--- src/rtl/logic_gate_unit.sv ---
`timescale 1ns/1ps
`default_nettype none
// ============================================================================
//  Module   : logic_gate_unit
//  Purpose  : Bitwise logic unit with a valid/ready request port and a
//             DEPTH-entry result FIFO on a valid/ready result port.
//             Each accepted request (a, b, op) produces one WIDTH-bit result
//             and its zero flag. Both are stored in the FIFO and presented at
//             the head (c, c_zero) until the consumer takes them.
//  Ports    : clk        - clock, rising edge active
//             rst_n      - asynchronous active-low reset
//             a, b       - operands (WIDTH bits)
//             op         - 0 AND, 1 OR, 2 XOR, 3 NAND, 4 NOR, 5 XNOR,
//                          6 NOT a, 7 pass a
//             in_valid   - request present
//             in_ready   - unit can accept a request (buffer not full)
//             c, c_zero  - head result and its zero flag (0 when empty)
//             out_valid  - head result valid (buffer not empty)
//             out_ready  - consumer takes the head result
//             op_count   - accepted requests since reset, saturating
//  Revision : 1.0 - initial release
// ============================================================================
module logic_gate_unit #(
    parameter int WIDTH = 8,
    parameter int DEPTH = 4
) (
    input  logic             clk,
    input  logic             rst_n,
    input  logic [WIDTH-1:0] a,
    input  logic [WIDTH-1:0] b,
    input  logic [2:0]       op,
    input  logic             in_valid,
    output logic             in_ready,
    output logic [WIDTH-1:0] c,
    output logic             c_zero,
    output logic             out_valid,
    input  logic             out_ready,
    output logic [15:0]      op_count
);

    localparam int c_PTR_W = $clog2(DEPTH);
    localparam int c_CNT_W = $clog2(DEPTH + 1);
    localparam logic [c_CNT_W-1:0] c_DEPTH_CNT = c_CNT_W'(DEPTH);

    localparam logic [2:0] c_OP_AND  = 3'd0;
    localparam logic [2:0] c_OP_OR   = 3'd1;
    localparam logic [2:0] c_OP_XOR  = 3'd2;
    localparam logic [2:0] c_OP_NAND = 3'd3;
    localparam logic [2:0] c_OP_NOR  = 3'd4;
    localparam logic [2:0] c_OP_XNOR = 3'd5;
    localparam logic [2:0] c_OP_NOTA = 3'd6;

    // ------------------------------------------------------------------------
    // Storage and control state
    // ------------------------------------------------------------------------
    logic [WIDTH-1:0]   r_mem [DEPTH];
    logic [DEPTH-1:0]   r_zero;
    logic [c_PTR_W-1:0] r_wr_ptr;
    logic [c_PTR_W-1:0] r_rd_ptr;
    logic [c_CNT_W-1:0] r_count;
    logic [15:0]        r_op_count;
    // Held low through reset and set on the first edge after release, so
    // in_ready is low while in reset and rises one edge after rst_n does.
    logic               r_ready_en;

    logic               w_full;
    logic               w_empty;
    logic               w_push;
    logic               w_pop;
    logic [WIDTH-1:0]   w_result;

    // ------------------------------------------------------------------------
    // Operation decode
    // ------------------------------------------------------------------------
    always_comb begin
        w_result = a;
        case (op)
            c_OP_AND:  w_result = a & b;
            c_OP_OR:   w_result = a | b;
            c_OP_XOR:  w_result = a ^ b;
            c_OP_NAND: w_result = ~(a & b);
            c_OP_NOR:  w_result = ~(a | b);
            c_OP_XNOR: w_result = ~(a ^ b);
            c_OP_NOTA: w_result = ~a;
            default:   w_result = a;
        endcase
    end

    // ------------------------------------------------------------------------
    // Handshake qualification. in_ready is built only from registered state,
    // so a pop on the same edge never frees a slot for a push when full.
    // ------------------------------------------------------------------------
    assign w_full    = (r_count == c_DEPTH_CNT);
    assign w_empty   = (r_count == '0);
    assign in_ready  = r_ready_en & ~w_full;
    assign out_valid = ~w_empty;
    assign w_push    = in_valid & in_ready;
    assign w_pop     = out_valid & out_ready;

    // ------------------------------------------------------------------------
    // Result storage. Entries need no reset: they are only visible through
    // the head mux below, which is gated by the (reset) occupancy count.
    // ------------------------------------------------------------------------
    always_ff @(posedge clk) begin
        if (w_push) begin
            r_mem[r_wr_ptr] <= w_result;
        end
    end

    // ------------------------------------------------------------------------
    // Pointers, occupancy, zero flags and request counter. Pointers wrap
    // naturally because DEPTH is a power of two.
    // ------------------------------------------------------------------------
    always_ff @(posedge clk or negedge rst_n) begin
        if (!rst_n) begin
            r_wr_ptr   <= '0;
            r_rd_ptr   <= '0;
            r_count    <= '0;
            r_zero     <= '0;
            r_op_count <= '0;
            r_ready_en <= 1'b0;
        end else begin
            r_ready_en <= 1'b1;

            if (w_push) begin
                r_zero[r_wr_ptr] <= (w_result == '0);
                r_wr_ptr         <= r_wr_ptr + 1'b1;
                if (r_op_count != 16'hFFFF) begin
                    r_op_count <= r_op_count + 16'd1;
                end
            end

            if (w_pop) begin
                r_rd_ptr <= r_rd_ptr + 1'b1;
            end

            case ({w_push, w_pop})
                2'b10:   r_count <= r_count + 1'b1;
                2'b01:   r_count <= r_count - 1'b1;
                default: r_count <= r_count;
            endcase
        end
    end

    // ------------------------------------------------------------------------
    // Head outputs, forced to zero while empty so stale or never-written
    // entries are never visible.
    // ------------------------------------------------------------------------
    assign c        = w_empty ? '0 : r_mem[r_rd_ptr];
    assign c_zero   = ~w_empty & r_zero[r_rd_ptr];
    assign op_count = r_op_count;

endmodule
`default_nettype wire

--- config.mk ---
export PLATFORM = asap7
export DESIGN_NAME = logic_gate_unit
export DESIGN_NICKNAME = d
export VERILOG_FILES = /design/src/rtl/logic_gate_unit.sv
export SDC_FILE = /design/constraint.sdc
export NUM_CORES = 1
export LEC_CHECK = 0
export BUFFER_PORTS_ARGS = -buffer_cell BUFx2_ASAP7_75t_R
export CORE_ASPECT_RATIO = 1.2
export CORE_MARGIN = 2
export CORE_UTILIZATION = 63
export CORNER = TC
export CTS_CLUSTER_SIZE = 24
export DETAILED_ROUTE_END_ITERATION = 8
export PLACE_DENSITY = 0.88
export SETUP_SLACK_MARGIN = 10.0
export SLEW_MARGIN = 20
export SYNTH_ARGS = -nofsm -noshare
export SYNTH_HDL_FRONTEND = slang
export SYNTH_SLANG_ARGS = --single-unit
--- constraint.sdc ---
# times in ps, capacitances in fF
create_clock -name clk -period 548 [get_ports clk]
set_clock_uncertainty 15 [all_clocks]
set_input_delay 109.6 -clock clk [delete_from_list [all_inputs] [get_ports clk]]
set_output_delay 109.6 -clock clk [all_outputs]
set_load 3 [all_outputs]
==> results of run 1 <==
through the flow:
step                      hold WS, ps  area [um^2]  worst slack [ps]  utilization [%]  power [mW]
final                           37.26        59.25             107.7            73.78      0.6556
after floorplan                 37.07        53.81             177.6                -      0.5256
after global placement          38.51        57.97             92.94            72.19      0.5805
after detailed placement        38.70        57.97             86.87            72.19      0.5861
after CTS                       37.54        59.25             110.3            73.78      0.6584
after global routing            38.72        59.25             93.18            73.78      0.6792
Yosys cell counts, drive strengths merged (2+ instances only):
library cell / count / area share, %
INV: 61 / 5.1
NAND2: 42 / 7.0
OA21: 37 / 7.2
OA211: 34 / 7.5
DFFHQN: 32 / 18
AND2: 30 / 5.0
DFFASRHQN: 28 / 20
BUF: 22 / 3.0
XNOR2: 20 / 6.1
AND3: 18 / 3.0
AOI21: 16 / 3.5
OR4: 14 / 2.7
OR2: 12 / 2.0
OR3: 9 / 1.5
AO21: 8 / 1.3
AO221: 7 / 1.9
NOR2: 7 / 1.2
AO31: 4 / 1.8
AND4: 2 / 0.39
OAI21: 2 / 0.44
worst min-delay path by stage:
stage | end | cells past startpoint
floorplan | r_mem[2][3] | 1
CTS | r_mem[2][3] | 1
finish | r_mem[2][3] | 1
detailed placement | r_mem[2][7] | 1
global route | r_mem[2][3] | 1
global placement | r_mem[2][3] | 1
cell type report:
cell class	count	area [um^2]	share of cell area [%]
multi-input cells	266	28.33	47.81
inverters	61	2.668	4.503
repair buffers	50	3.660	6.176
tie cells	29	1.268	2.141
clock inverters	3	0.2479	0.4183
well taps	72	2.100	3.543
clock buffers	13	1.035	1.747
flip-flops and latches	60	19.95	33.66
power breakdown:
| part | internal (mW) | switching [mW] | total (mW) |
|---|---|---|---|
| Clock | 0.0291 | 0.0473 | 0.0763 |
| Sequential | 0.219 | 0.0448 | 0.264 |
| Combinational | 0.164 | 0.151 | 0.316 |
routing by layer:
metal / up-vias / track usage (%) / share of wire, %
M1: 1480 / - / -
M2: 2036 / 13.77 / 33
M5: 0 / 2.349 / 3.6
M6: 0 / 0 / 0
M3: 214 / 15.97 / 54
M4: 43 / 2.247 / 8.3
M7: - / 0 / 0
sequential cells by signal (all words and copies together) (netlist names):
| signal | count |
|---|---|
| r_mem | 32 |
| op_count | 16 |
| r_zero | 4 |
| r_count | 3 |
| r_rd_ptr | 2 |
| r_wr_ptr | 2 |
| r_ready_en | 1 |
worst max-delay path: cells and delay by family, from the launching register on:
kind                   cells  cell delay [ps]
DFF                        1               97
AOI/OAI and AO/OA          2               80
buffers and inverters      2               73
logic make-up (layout without fill, tap and decap cells):
group,after synthesis,in the layout,share of synthesized area (%)
compound gates,111,111,24.70
buf+inv,83,127,8.123
other cells,1,29,0.08317
flops,60,60,37.93
simple gates,135,135,23.04
xor+xnor,20,20,6.127
==> key figures, run 1 <==
Outcome
  • Outcome: finished clean

Synth
  • Register bit count reported by yosys: 60
  • Synthesized instance count: 410
  • Register area share after synthesis: 37.93%
  • Mapped Area: 52.59 um^2
  • Syn Area/Cell: 0.1283 um^2
  • Synth unique cells: 26
  • Fraction of registers with async set/reset: 46.67%
  • Most used DFF post-synth: DFFHQNx1
  • Synth warn: 1

Worst setup path
  • Worst r2r dst: op_count[15]
  • Critical path launch point: r_rd_ptr[1]
  • Worst R2R Setup Slack: 199 ps
  • Max FO, Critical Path: 11
  • Worst Reg-to-Reg Cells: 6
  • Worst path cell trace: INVx1 -> OA211x2 -> OA21x2 -> BUFx2
  • Critical path's slowest cell: DFFASRHQNx1
  • Worst Path Arrival: 316 ps
  • CP Launch Type: flip-flop
  • CP peak stage delay: 97 ps
  • CP endpoint kind: primary output
  • Crit path capture: c[4]
  • WS Path Type: reg2out
  • Critical Path RT: 423 ps
  • Reg2reg start: op_count[2]

Detailed routing
  • WL/cell: 1.796 um
  • WL M3: 541 um
  • WL final: 995 um
  • Vias post-DR: 3773
  • Number of remaining DRC errors: 0
  • Antenna Nets Post-Route: 0
  • Wire length on M2: 333 um
  • DRT Pass-1 Iters: 3
  • Initial DRC Count: 123
  • M4 wire len: 83 um
  • Via density: 6.810

Final layout
  • Commonest non-fill, non-tap cells in the layout: 61 x INVx1, 60 x BUFx2, 42 x NAND2x1
  • Non-filler cells, final: 554
  • Final Net Count: 500
  • Fill count: 423
  • Layout cell share with drive strength beyond 1: 42.12%
  • N_diodes: 0
  • Commonest non-fill, non-tap cell in the layout: INVx1
  • Area delta synth->final: 12.67%

STA
  • Worst slew pin tran: 180.4 ps
  • Endpoints failing setup: 0
  • Min Clock Period, post-route: 440.3 ps
  • Fin. Hold Viols: 0
  • Max_slew headroom: 43.62%
  • Slew Viols, Final: 0
  • RSZ-0062 raised after global routing: no
  • Achievable Freq: 2.271 GHz
  • Tcrit/Tclk final: 80.35%
  • Setup TNS: 0 ps

Power
  • Static leakage: 44.07 nW
  • Peak VDD IR: 2706 uV
  • P per Cell Area: 11060 nW/um^2

Clocking
  • Postcts setup bufs: 0
  • Clk buf depth: 2
  • Worst-path clk slew: 32 ps
  • Post-cts sizing count: 0
  • CTS root buffer: BUFx2
  • CTS tree: built
  • Cts hold-fix bufs: 0
  • CTS Sinks: 60
  • Number of H-tree levels: 3
  • Clk Latency, worst-skew pair: 63 ps
  • Total CTS buffers: 9

Placed design
  • Routability cong.: 0.5272
  • IO buf count: 49
  • HPWL after DPL: 758.5 um
  • Total placed cells including tap cells: 538

Global route
  • Gr ovfl total: 0
  • Number of global-route vias before repair: 3503
  • Largest net degree at the start of global routing: 39
  • First-pass GRT wire length: 1.614 mm
  • All-layer global routing usage: 7.117%

Floorplan
  • I/O pin total: 50
  • CORE AREA: 80.31 um^2
  • Initial Util: 65.49%
  • Die area: 172.9 um^2
  • Die width: 12.34 um
  • Die Y: 14.01 um
  • Rows: 36

Flow run
  • Max cap viols: 0

Min path
  • Worst hold path type: reg2reg
  • Hold Startpoint: r_mem[2][3]
Power figures use the tool's default switching activity.
==> run 2: changes to the inputs <==
--- a/config.mk
+++ b/config.mk
@@ -8,11 +8,11 @@
 export BUFFER_PORTS_ARGS = -buffer_cell BUFx2_ASAP7_75t_R
 export CORE_ASPECT_RATIO = 1.2
 export CORE_MARGIN = 2
-export CORE_UTILIZATION = 63
+export CORE_UTILIZATION = 59
 export CORNER = TC
 export CTS_CLUSTER_SIZE = 24
 export DETAILED_ROUTE_END_ITERATION = 8
-export PLACE_DENSITY = 0.88
+export PLACE_DENSITY = 0.83
 export SETUP_SLACK_MARGIN = 10.0
 export SLEW_MARGIN = 20
 export SYNTH_ARGS = -nofsm -noshare
==> constraint.sdc (replaced) <==
# times in ps, capacitances in fF
create_clock -name clk -period 426 [get_ports clk]
set_clock_uncertainty 15 [all_clocks]
set_input_delay 85.2 -clock clk [delete_from_list [all_inputs] [get_ports clk]]
set_output_delay 85.2 -clock clk [all_outputs]
set_load 3 [all_outputs]
==> run 2 against run 1 <==
Final cell count rose by 0.90%. Worst hold slack worse by 21 ps. Critical path depth up 1. Cell area up 1.4%. First-iteration DRC count increased by 11%. Setup slack got worse by 82 ps.
==> key figures, run 2 (synthesis results as in run 1) <==
STA
  • RSZ-0062 raised after global routing: no (unchanged)
  • Max_slew headroom: 58.40% (was 43.62%)
  • Achievable Freq: 2.497 GHz
  • Endpoints failing setup: 0 (unchanged)
  • Fin. Hold Viols: 0 (unchanged)
  • Slew Viols, Final: 0 (unchanged)
  • Min Clock Period, post-route: 400.5 ps
  • Worst slew pin tran: 133.1 ps (was 180.4 ps)
  • Setup TNS: 0 ps (unchanged)
  • Setup WS post-layout: 25.54 ps (was 107.7 ps)
  • Tcrit/Tclk final: 94.01%

Worst setup path
  • Critical Path RT: 326 ps (was 423 ps)
  • Worst Path Arrival: 300 ps (was 316 ps)
  • Worst path cell trace: BUFx3 -> NAND2x1 -> OA211x2 -> OA21x2 -> BUFx2 (was INVx1 -> OA211x2 -> OA21x2 -> BUFx2)
  • CP peak stage delay: 61 ps (was 97 ps)
  • WS Path Type: reg2out (unchanged)
  • CP endpoint kind: primary output (unchanged)
  • CP Launch Type: flip-flop (unchanged)
  • Critical path's slowest cell: DFFASRHQNx1 (unchanged)
  • Max FO, Critical Path: 38 (was 11)
  • Worst path top cell family by delay: buffers and inverters (was flip-flops)
  • Critical path launch point: r_rd_ptr[0] (was r_rd_ptr[1])
  • Combined buffer and inverter count along the critical path: 2 (unchanged)
  • Reg2reg start: op_count[2] (unchanged)

Clocking
  • Worst-path clk slew: 34 ps (was 32 ps)
  • Number of H-tree levels: 3 (unchanged)
  • Post-cts sizing count: 0 (unchanged)
  • CTS tree: built (unchanged)
  • Clk buf depth: 2 (unchanged)
  • CTS root buffer: BUFx2 (unchanged)
  • Total CTS buffers: 9 (unchanged)
  • CTS Sinks: 60 (unchanged)
  • Clk Latency, worst-skew pair: 64 ps (was 63 ps)

Final layout
  • Final Net Count: 504 (was 500)
  • Layout cell share with drive strength beyond 1: 42.47% (was 42.12%)
  • Commonest non-fill, non-tap cells in the layout: 61 x INVx1, 60 x BUFx2, 42 x NAND2x1 (unchanged)
  • Largest Register: r_mem (unchanged)
  • Non-filler cells, final: 559 (was 554)
  • Area delta synth->final: 14.19% (was 12.67%)
  • Commonest non-fill, non-tap cell in the layout: INVx1 (unchanged)
  • Largest register FFs: 32 (unchanged)
  • N_diodes: 0 (unchanged)

Global route
  • First-pass GRT wire length: 1.650 mm (was 1.614 mm)
  • All-layer global routing usage: 6.894% (was 7.117%)
  • Gr ovfl total: 0 (unchanged)
  • Largest net degree at the start of global routing: 39 (unchanged)
  • Number of global-route vias before repair: 3576 (was 3503)

Floorplan
  • Initial Util: 61.70% (was 65.49%)
  • Rows: 37 (was 36)
  • I/O pin total: 50 (unchanged)
  • CORE AREA: 85.23 um^2 (was 80.31 um^2)
  • Die area: 181.0 um^2 (was 172.9 um^2)
  • Die Y: 14.34 um (was 14.01 um)
  • Die width: 12.62 um (was 12.34 um)

Placed design
  • Pre-CTS WS: 33.67 ps (was 86.87 ps)
  • IO buf count: 49 (unchanged)
  • Total placed cells including tap cells: 542 (was 538)
  • HPWL after DPL: 799 um (was 758.5 um)
  • Routability cong.: 0.5404 (was 0.5272)

Power
  • Peak VDD IR: 3890 uV (was 2706 uV)
  • Static leakage: 45.25 nW (was 44.07 nW)
  • P per Cell Area: 14560 nW/um^2 (was 11060 nW/um^2)

Outcome
  • Outcome: finished clean (unchanged)

Detailed routing
  • Number of remaining DRC errors: 0 (unchanged)
  • Initial DRC Count: 136 (was 123)
  • WL final: 1.034 mm (was 995 um)
  • Wire length on M2: 334 um (was 333 um)
  • WL M3: 577 um (was 541 um)
  • Vias post-DR: 3718 (was 3773)
  • DRT Pass-1 Iters: 4 (was 3)
  • Antenna Nets Post-Route: 0 (unchanged)
  • M4 wire len: 76 um (was 83 um)
  • Via density: 6.651 (was 6.810)
  • WL/cell: 1.850 um (was 1.796 um)
  • Max Used Layer: M5 (unchanged)

Min path
  • Worst hold path type: in2async (was reg2reg)

Flow run
  • Max cap viols: 0 (unchanged)
run 2: layout make-up:
cell class                      instances  area (um^2)
Multi-Input combinational cell        266        28.33
Fill cell                             490        25.18
Sequential cell                        60        19.95
Timing Repair Buffer                   54        4.068
Inverter                               61        2.668
Tap cell                               74        2.158
Clock buffer                           14        1.545
Tie cell                               29        1.268
Clock inverter                          1      0.07290
run 2: power breakdown:
part	internal, mW	switching, mW
Clock	0.0636	0.0600
Combinational	0.215	0.200
Sequential	0.282	0.0546
Total	0.560	0.314
run 2: per-layer routing:
metal / up-vias / GRT usage, %
M1: 1487 / -
M2: 2005 / 12.69
M3: 177 / 15.71
M4: 49 / 2.113
M5: 0 / 2.709
M6: 0 / 0
M7: - / 0
run 2: path summary, 6_finish.rpt:
path | endpoint | slack (ps) | depth (start not counted)
worst max-delay path | c[4] | 26 | 5
worst min-delay path | r_rd_ptr[0] | 17 | 1
worst max register to register | op_count[15] | 81 | 6
worst min register to register | r_mem[2][3] | 37 | 1
max in group asynchronous | op_count[10] | 341 | 1
min in group clk | r_mem[2][3] | 37 | 1
run 2: through the flow:
step	util [%]	cell area [um^2]	power (mW)	hold slack (ps)
final	70.46	60.06	0.8746	16.53
after detailed placement	68.35	58.26	0.7556	38.95
after CTS	70.25	59.88	0.8730	19.42
after global routing	70.46	60.06	0.9025	16.57
after floorplan	-	53.81	0.6761	37.07
after global placement	68.35	58.26	0.7488	38.38
run 2: timing repair:
item	in CTS	in global routing
setup endpoints to repair	0	9
hold buffers	0	0
setup buffers	0	2
==> run 3: changes to the inputs <==
--- a/config.mk
+++ b/config.mk
@@ -5,6 +5,7 @@
 export SDC_FILE = /design/constraint.sdc
 export NUM_CORES = 1
 export LEC_CHECK = 0
+export ABC_AREA = 0
 export BUFFER_PORTS_ARGS = -buffer_cell BUFx2_ASAP7_75t_R
 export CORE_ASPECT_RATIO = 1.2
 export CORE_MARGIN = 2
@@ -12,7 +13,7 @@
 export CORNER = TC
 export CTS_CLUSTER_SIZE = 24
 export DETAILED_ROUTE_END_ITERATION = 8
-export PLACE_DENSITY = 0.83
+export PLACE_DENSITY = 0.82
 export SETUP_SLACK_MARGIN = 10.0
 export SLEW_MARGIN = 20
 export SYNTH_ARGS = -nofsm -noshare
==> run 3 against run 2 <==
Fmax is 0.21% higher. Die area stayed put. Setup slack better by 0.85 ps. Sequential cell count stayed put. Highest routed layer unchanged. Sequential power hardly changed. Sequential share of layout area hardly changed. Combinational power hardly changed. Final cell count stayed put. Clock power is 4% lower.
==> key figures, run 3 (synthesis results as in run 1) <==
Final layout
  • Fin area: 59.97 um^2 (was 60.06 um^2)
  • Commonest non-fill, non-tap cells in the layout: 61 x INVx1, 59 x BUFx2, 42 x NAND2x1 (was 61 x INVx1, 60 x BUFx2, 42 x NAND2x1)
  • Non-filler cells, final: 559 (unchanged)
  • Fill count: 462 (was 490)
  • Commonest non-fill, non-tap cell in the layout: INVx1 (unchanged)
  • Area delta synth->final: 14.03% (was 14.19%)
  • Final Core Density: 70.36% (was 70.46%)
  • N_diodes: 0 (unchanged)
  • Layout cell share with drive strength beyond 1: 42.47% (unchanged)
  • Final Net Count: 504 (unchanged)
  • Largest Register: r_mem (unchanged)
  • Largest register FFs: 32 (unchanged)

Worst setup path
  • Critical Path RT: 326 ps (about the same)
  • Worst R2R Setup Slack: 78 ps (was 81 ps)
  • WS Path Type: reg2out (unchanged)
  • CP endpoint kind: primary output (unchanged)
  • Max FO, Critical Path: 38 (unchanged)
  • CP Launch Type: flip-flop (unchanged)
  • Worst Path Arrival: 299 ps (was 300 ps)

Clocking
  • Worst-path clk slew: 33 ps (was 34 ps)
  • Cts hold-fix bufs: 0 (unchanged)
  • CTS tree: built (unchanged)
  • Clk buf depth: 2 (unchanged)
  • CTS root buffer: BUFx2 (unchanged)
  • CTS Sinks: 60 (unchanged)
  • Clk Latency, worst-skew pair: 63 ps (was 64 ps)
  • Number of H-tree levels: 3 (unchanged)
  • Post-cts sizing count: 0 (unchanged)
  • Total CTS buffers: 9 (unchanged)

Placed design
  • IO buf count: 49 (unchanged)
  • HPWL after DPL: 785.3 um (was 799 um)
  • Routability cong.: 0.5376 (was 0.5404)
  • DP Area: 58.20 um^2 (was 58.26 um^2)
  • Total placed cells including tap cells: 542 (unchanged)

Power
  • Static leakage: 45.11 nW (was 45.25 nW)
  • Pwr Total: 869.2 uW (was 874.6 uW)
  • P per Cell Area: 14500 nW/um^2 (was 14560 nW/um^2)
  • Peak VDD IR: 3769 uV (was 3890 uV)

STA
  • Achievable Freq: 2.502 GHz (was 2.497 GHz)
  • Max_slew headroom: 58.62% (was 58.40%)
  • Fin. Hold Viols: 0 (unchanged)
  • Worst slew pin tran: 132.4 ps (was 133.1 ps)
  • Endpoints failing setup: 0 (unchanged)
  • Setup TNS: 0 ps (unchanged)
  • Min Clock Period, post-route: 399.6 ps (was 400.5 ps)
  • Slew Viols, Final: 0 (unchanged)
  • Tcrit/Tclk final: 93.81% (was 94.01%)
  • RSZ-0062 raised after global routing: no (unchanged)

Floorplan
  • I/O pin total: 50 (unchanged)
  • Die area: 181.0 um^2 (unchanged)
  • Die width: 12.62 um (unchanged)
  • CORE AREA: 85.23 um^2 (unchanged)
  • Rows: 37 (unchanged)
  • Die Y: 14.34 um (unchanged)
  • Initial Util: 61.70% (unchanged)

Flow run
  • Max cap viols: 0 (unchanged)

Detailed routing
  • M4 wire len: 70 um (was 76 um)
  • Number of remaining DRC errors: 0 (unchanged)
  • Via density: 6.710 (was 6.651)
  • DRT Pass-1 Iters: 2 (was 4)
  • WL M3: 556 um (was 577 um)
  • Initial DRC Count: 129 (was 136)
  • WL final: 1.015 mm (was 1.034 mm)
  • Antenna Nets Post-Route: 0 (unchanged)
  • Vias post-DR: 3751 (was 3718)
  • Wire length on M2: 345 um (was 334 um)
  • WL/cell: 1.816 um (was 1.850 um)

Global route
  • Gr ovfl total: 0 (unchanged)
  • Number of global-route vias before repair: 3586 (was 3576)
  • All-layer global routing usage: 6.901% (was 6.894%)
  • Largest net degree at the start of global routing: 39 (unchanged)
  • First-pass GRT wire length: 1.673 mm (was 1.650 mm)

Outcome
  • Outcome: finished clean (unchanged)

Min path
  • Worst hold path type: in2async (unchanged)
==> run 3: metal layers <==
layer / up-vias / global-route usage, % / part of all wire [%]
M1: 1486 / - / -
M2: 2035 / 13.66 / 34
M3: 183 / 15.01 / 55
M4: 47 / 2.135 / 6.9
M5: 0 / 2.599 / 4.2
M6: 0 / 0 / 0
M7: - / 0 / 0
==> run 3: metrics by stage <==
stage               worst slack (ps)  hold WS [ps]
floorplan                      79.98         37.07
global placement               41.21         38.34
detailed placement             34.61         38.79
CTS                            15.43         18.60
global route                   11.69         15.39
finish                         26.38         16.63
==> run 3: cell type report <==
type | count | area (um^2) | area share [%]
clock buffer | 12 | 1.371 | 2.285
clock inverter | 3 | 0.2187 | 0.3647
inverter | 61 | 2.668 | 4.449
multi-input combinational | 266 | 28.33 | 47.24
sequential | 60 | 19.95 | 33.26
tap | 74 | 2.158 | 3.598
tie | 29 | 1.268 | 2.115
timing repair buffer | 54 | 4.010 | 6.686
==> run 3: worst paths after layout <==
check,endpoint,startpoint,depth (start not counted)
worst max-delay path,c[5],r_rd_ptr[0],5
worst min-delay path,r_rd_ptr[0],rst_n,1
worst max register to register,op_count[15],op_count[2],6
worst min register to register,r_mem[0][7],r_mem[0][7],1
max in group asynchronous,r_zero[0],rst_n,1
min in group clk,r_mem[0][7],r_mem[0][7],1
==> run 3: power by group <==
part / switching (mW) / leakage (nW) / internal, mW / total, mW
logic: 0.198 / 31.0 / 0.215 / 0.413
registers: 0.0551 / 12.2 / 0.282 / 0.337
clock network: 0.0600 / 1.94 / 0.0592 / 0.119
total: 0.314 / 45.1 / 0.556 / 0.869
==> run 3: timing repair <==
item                       in CTS  in global routing
hold endpoints to repair        0                  0
setup endpoints to repair       0                  9
setup buffers                   0                  2
==> run 3: critical path, stage by stage, from the launching register on <==
cell and delay [ps]:
DFFASRHQNx1 60, BUFx3 58, NAND2x1 17, OA211x2 40, OA21x2 25, BUFx2 24
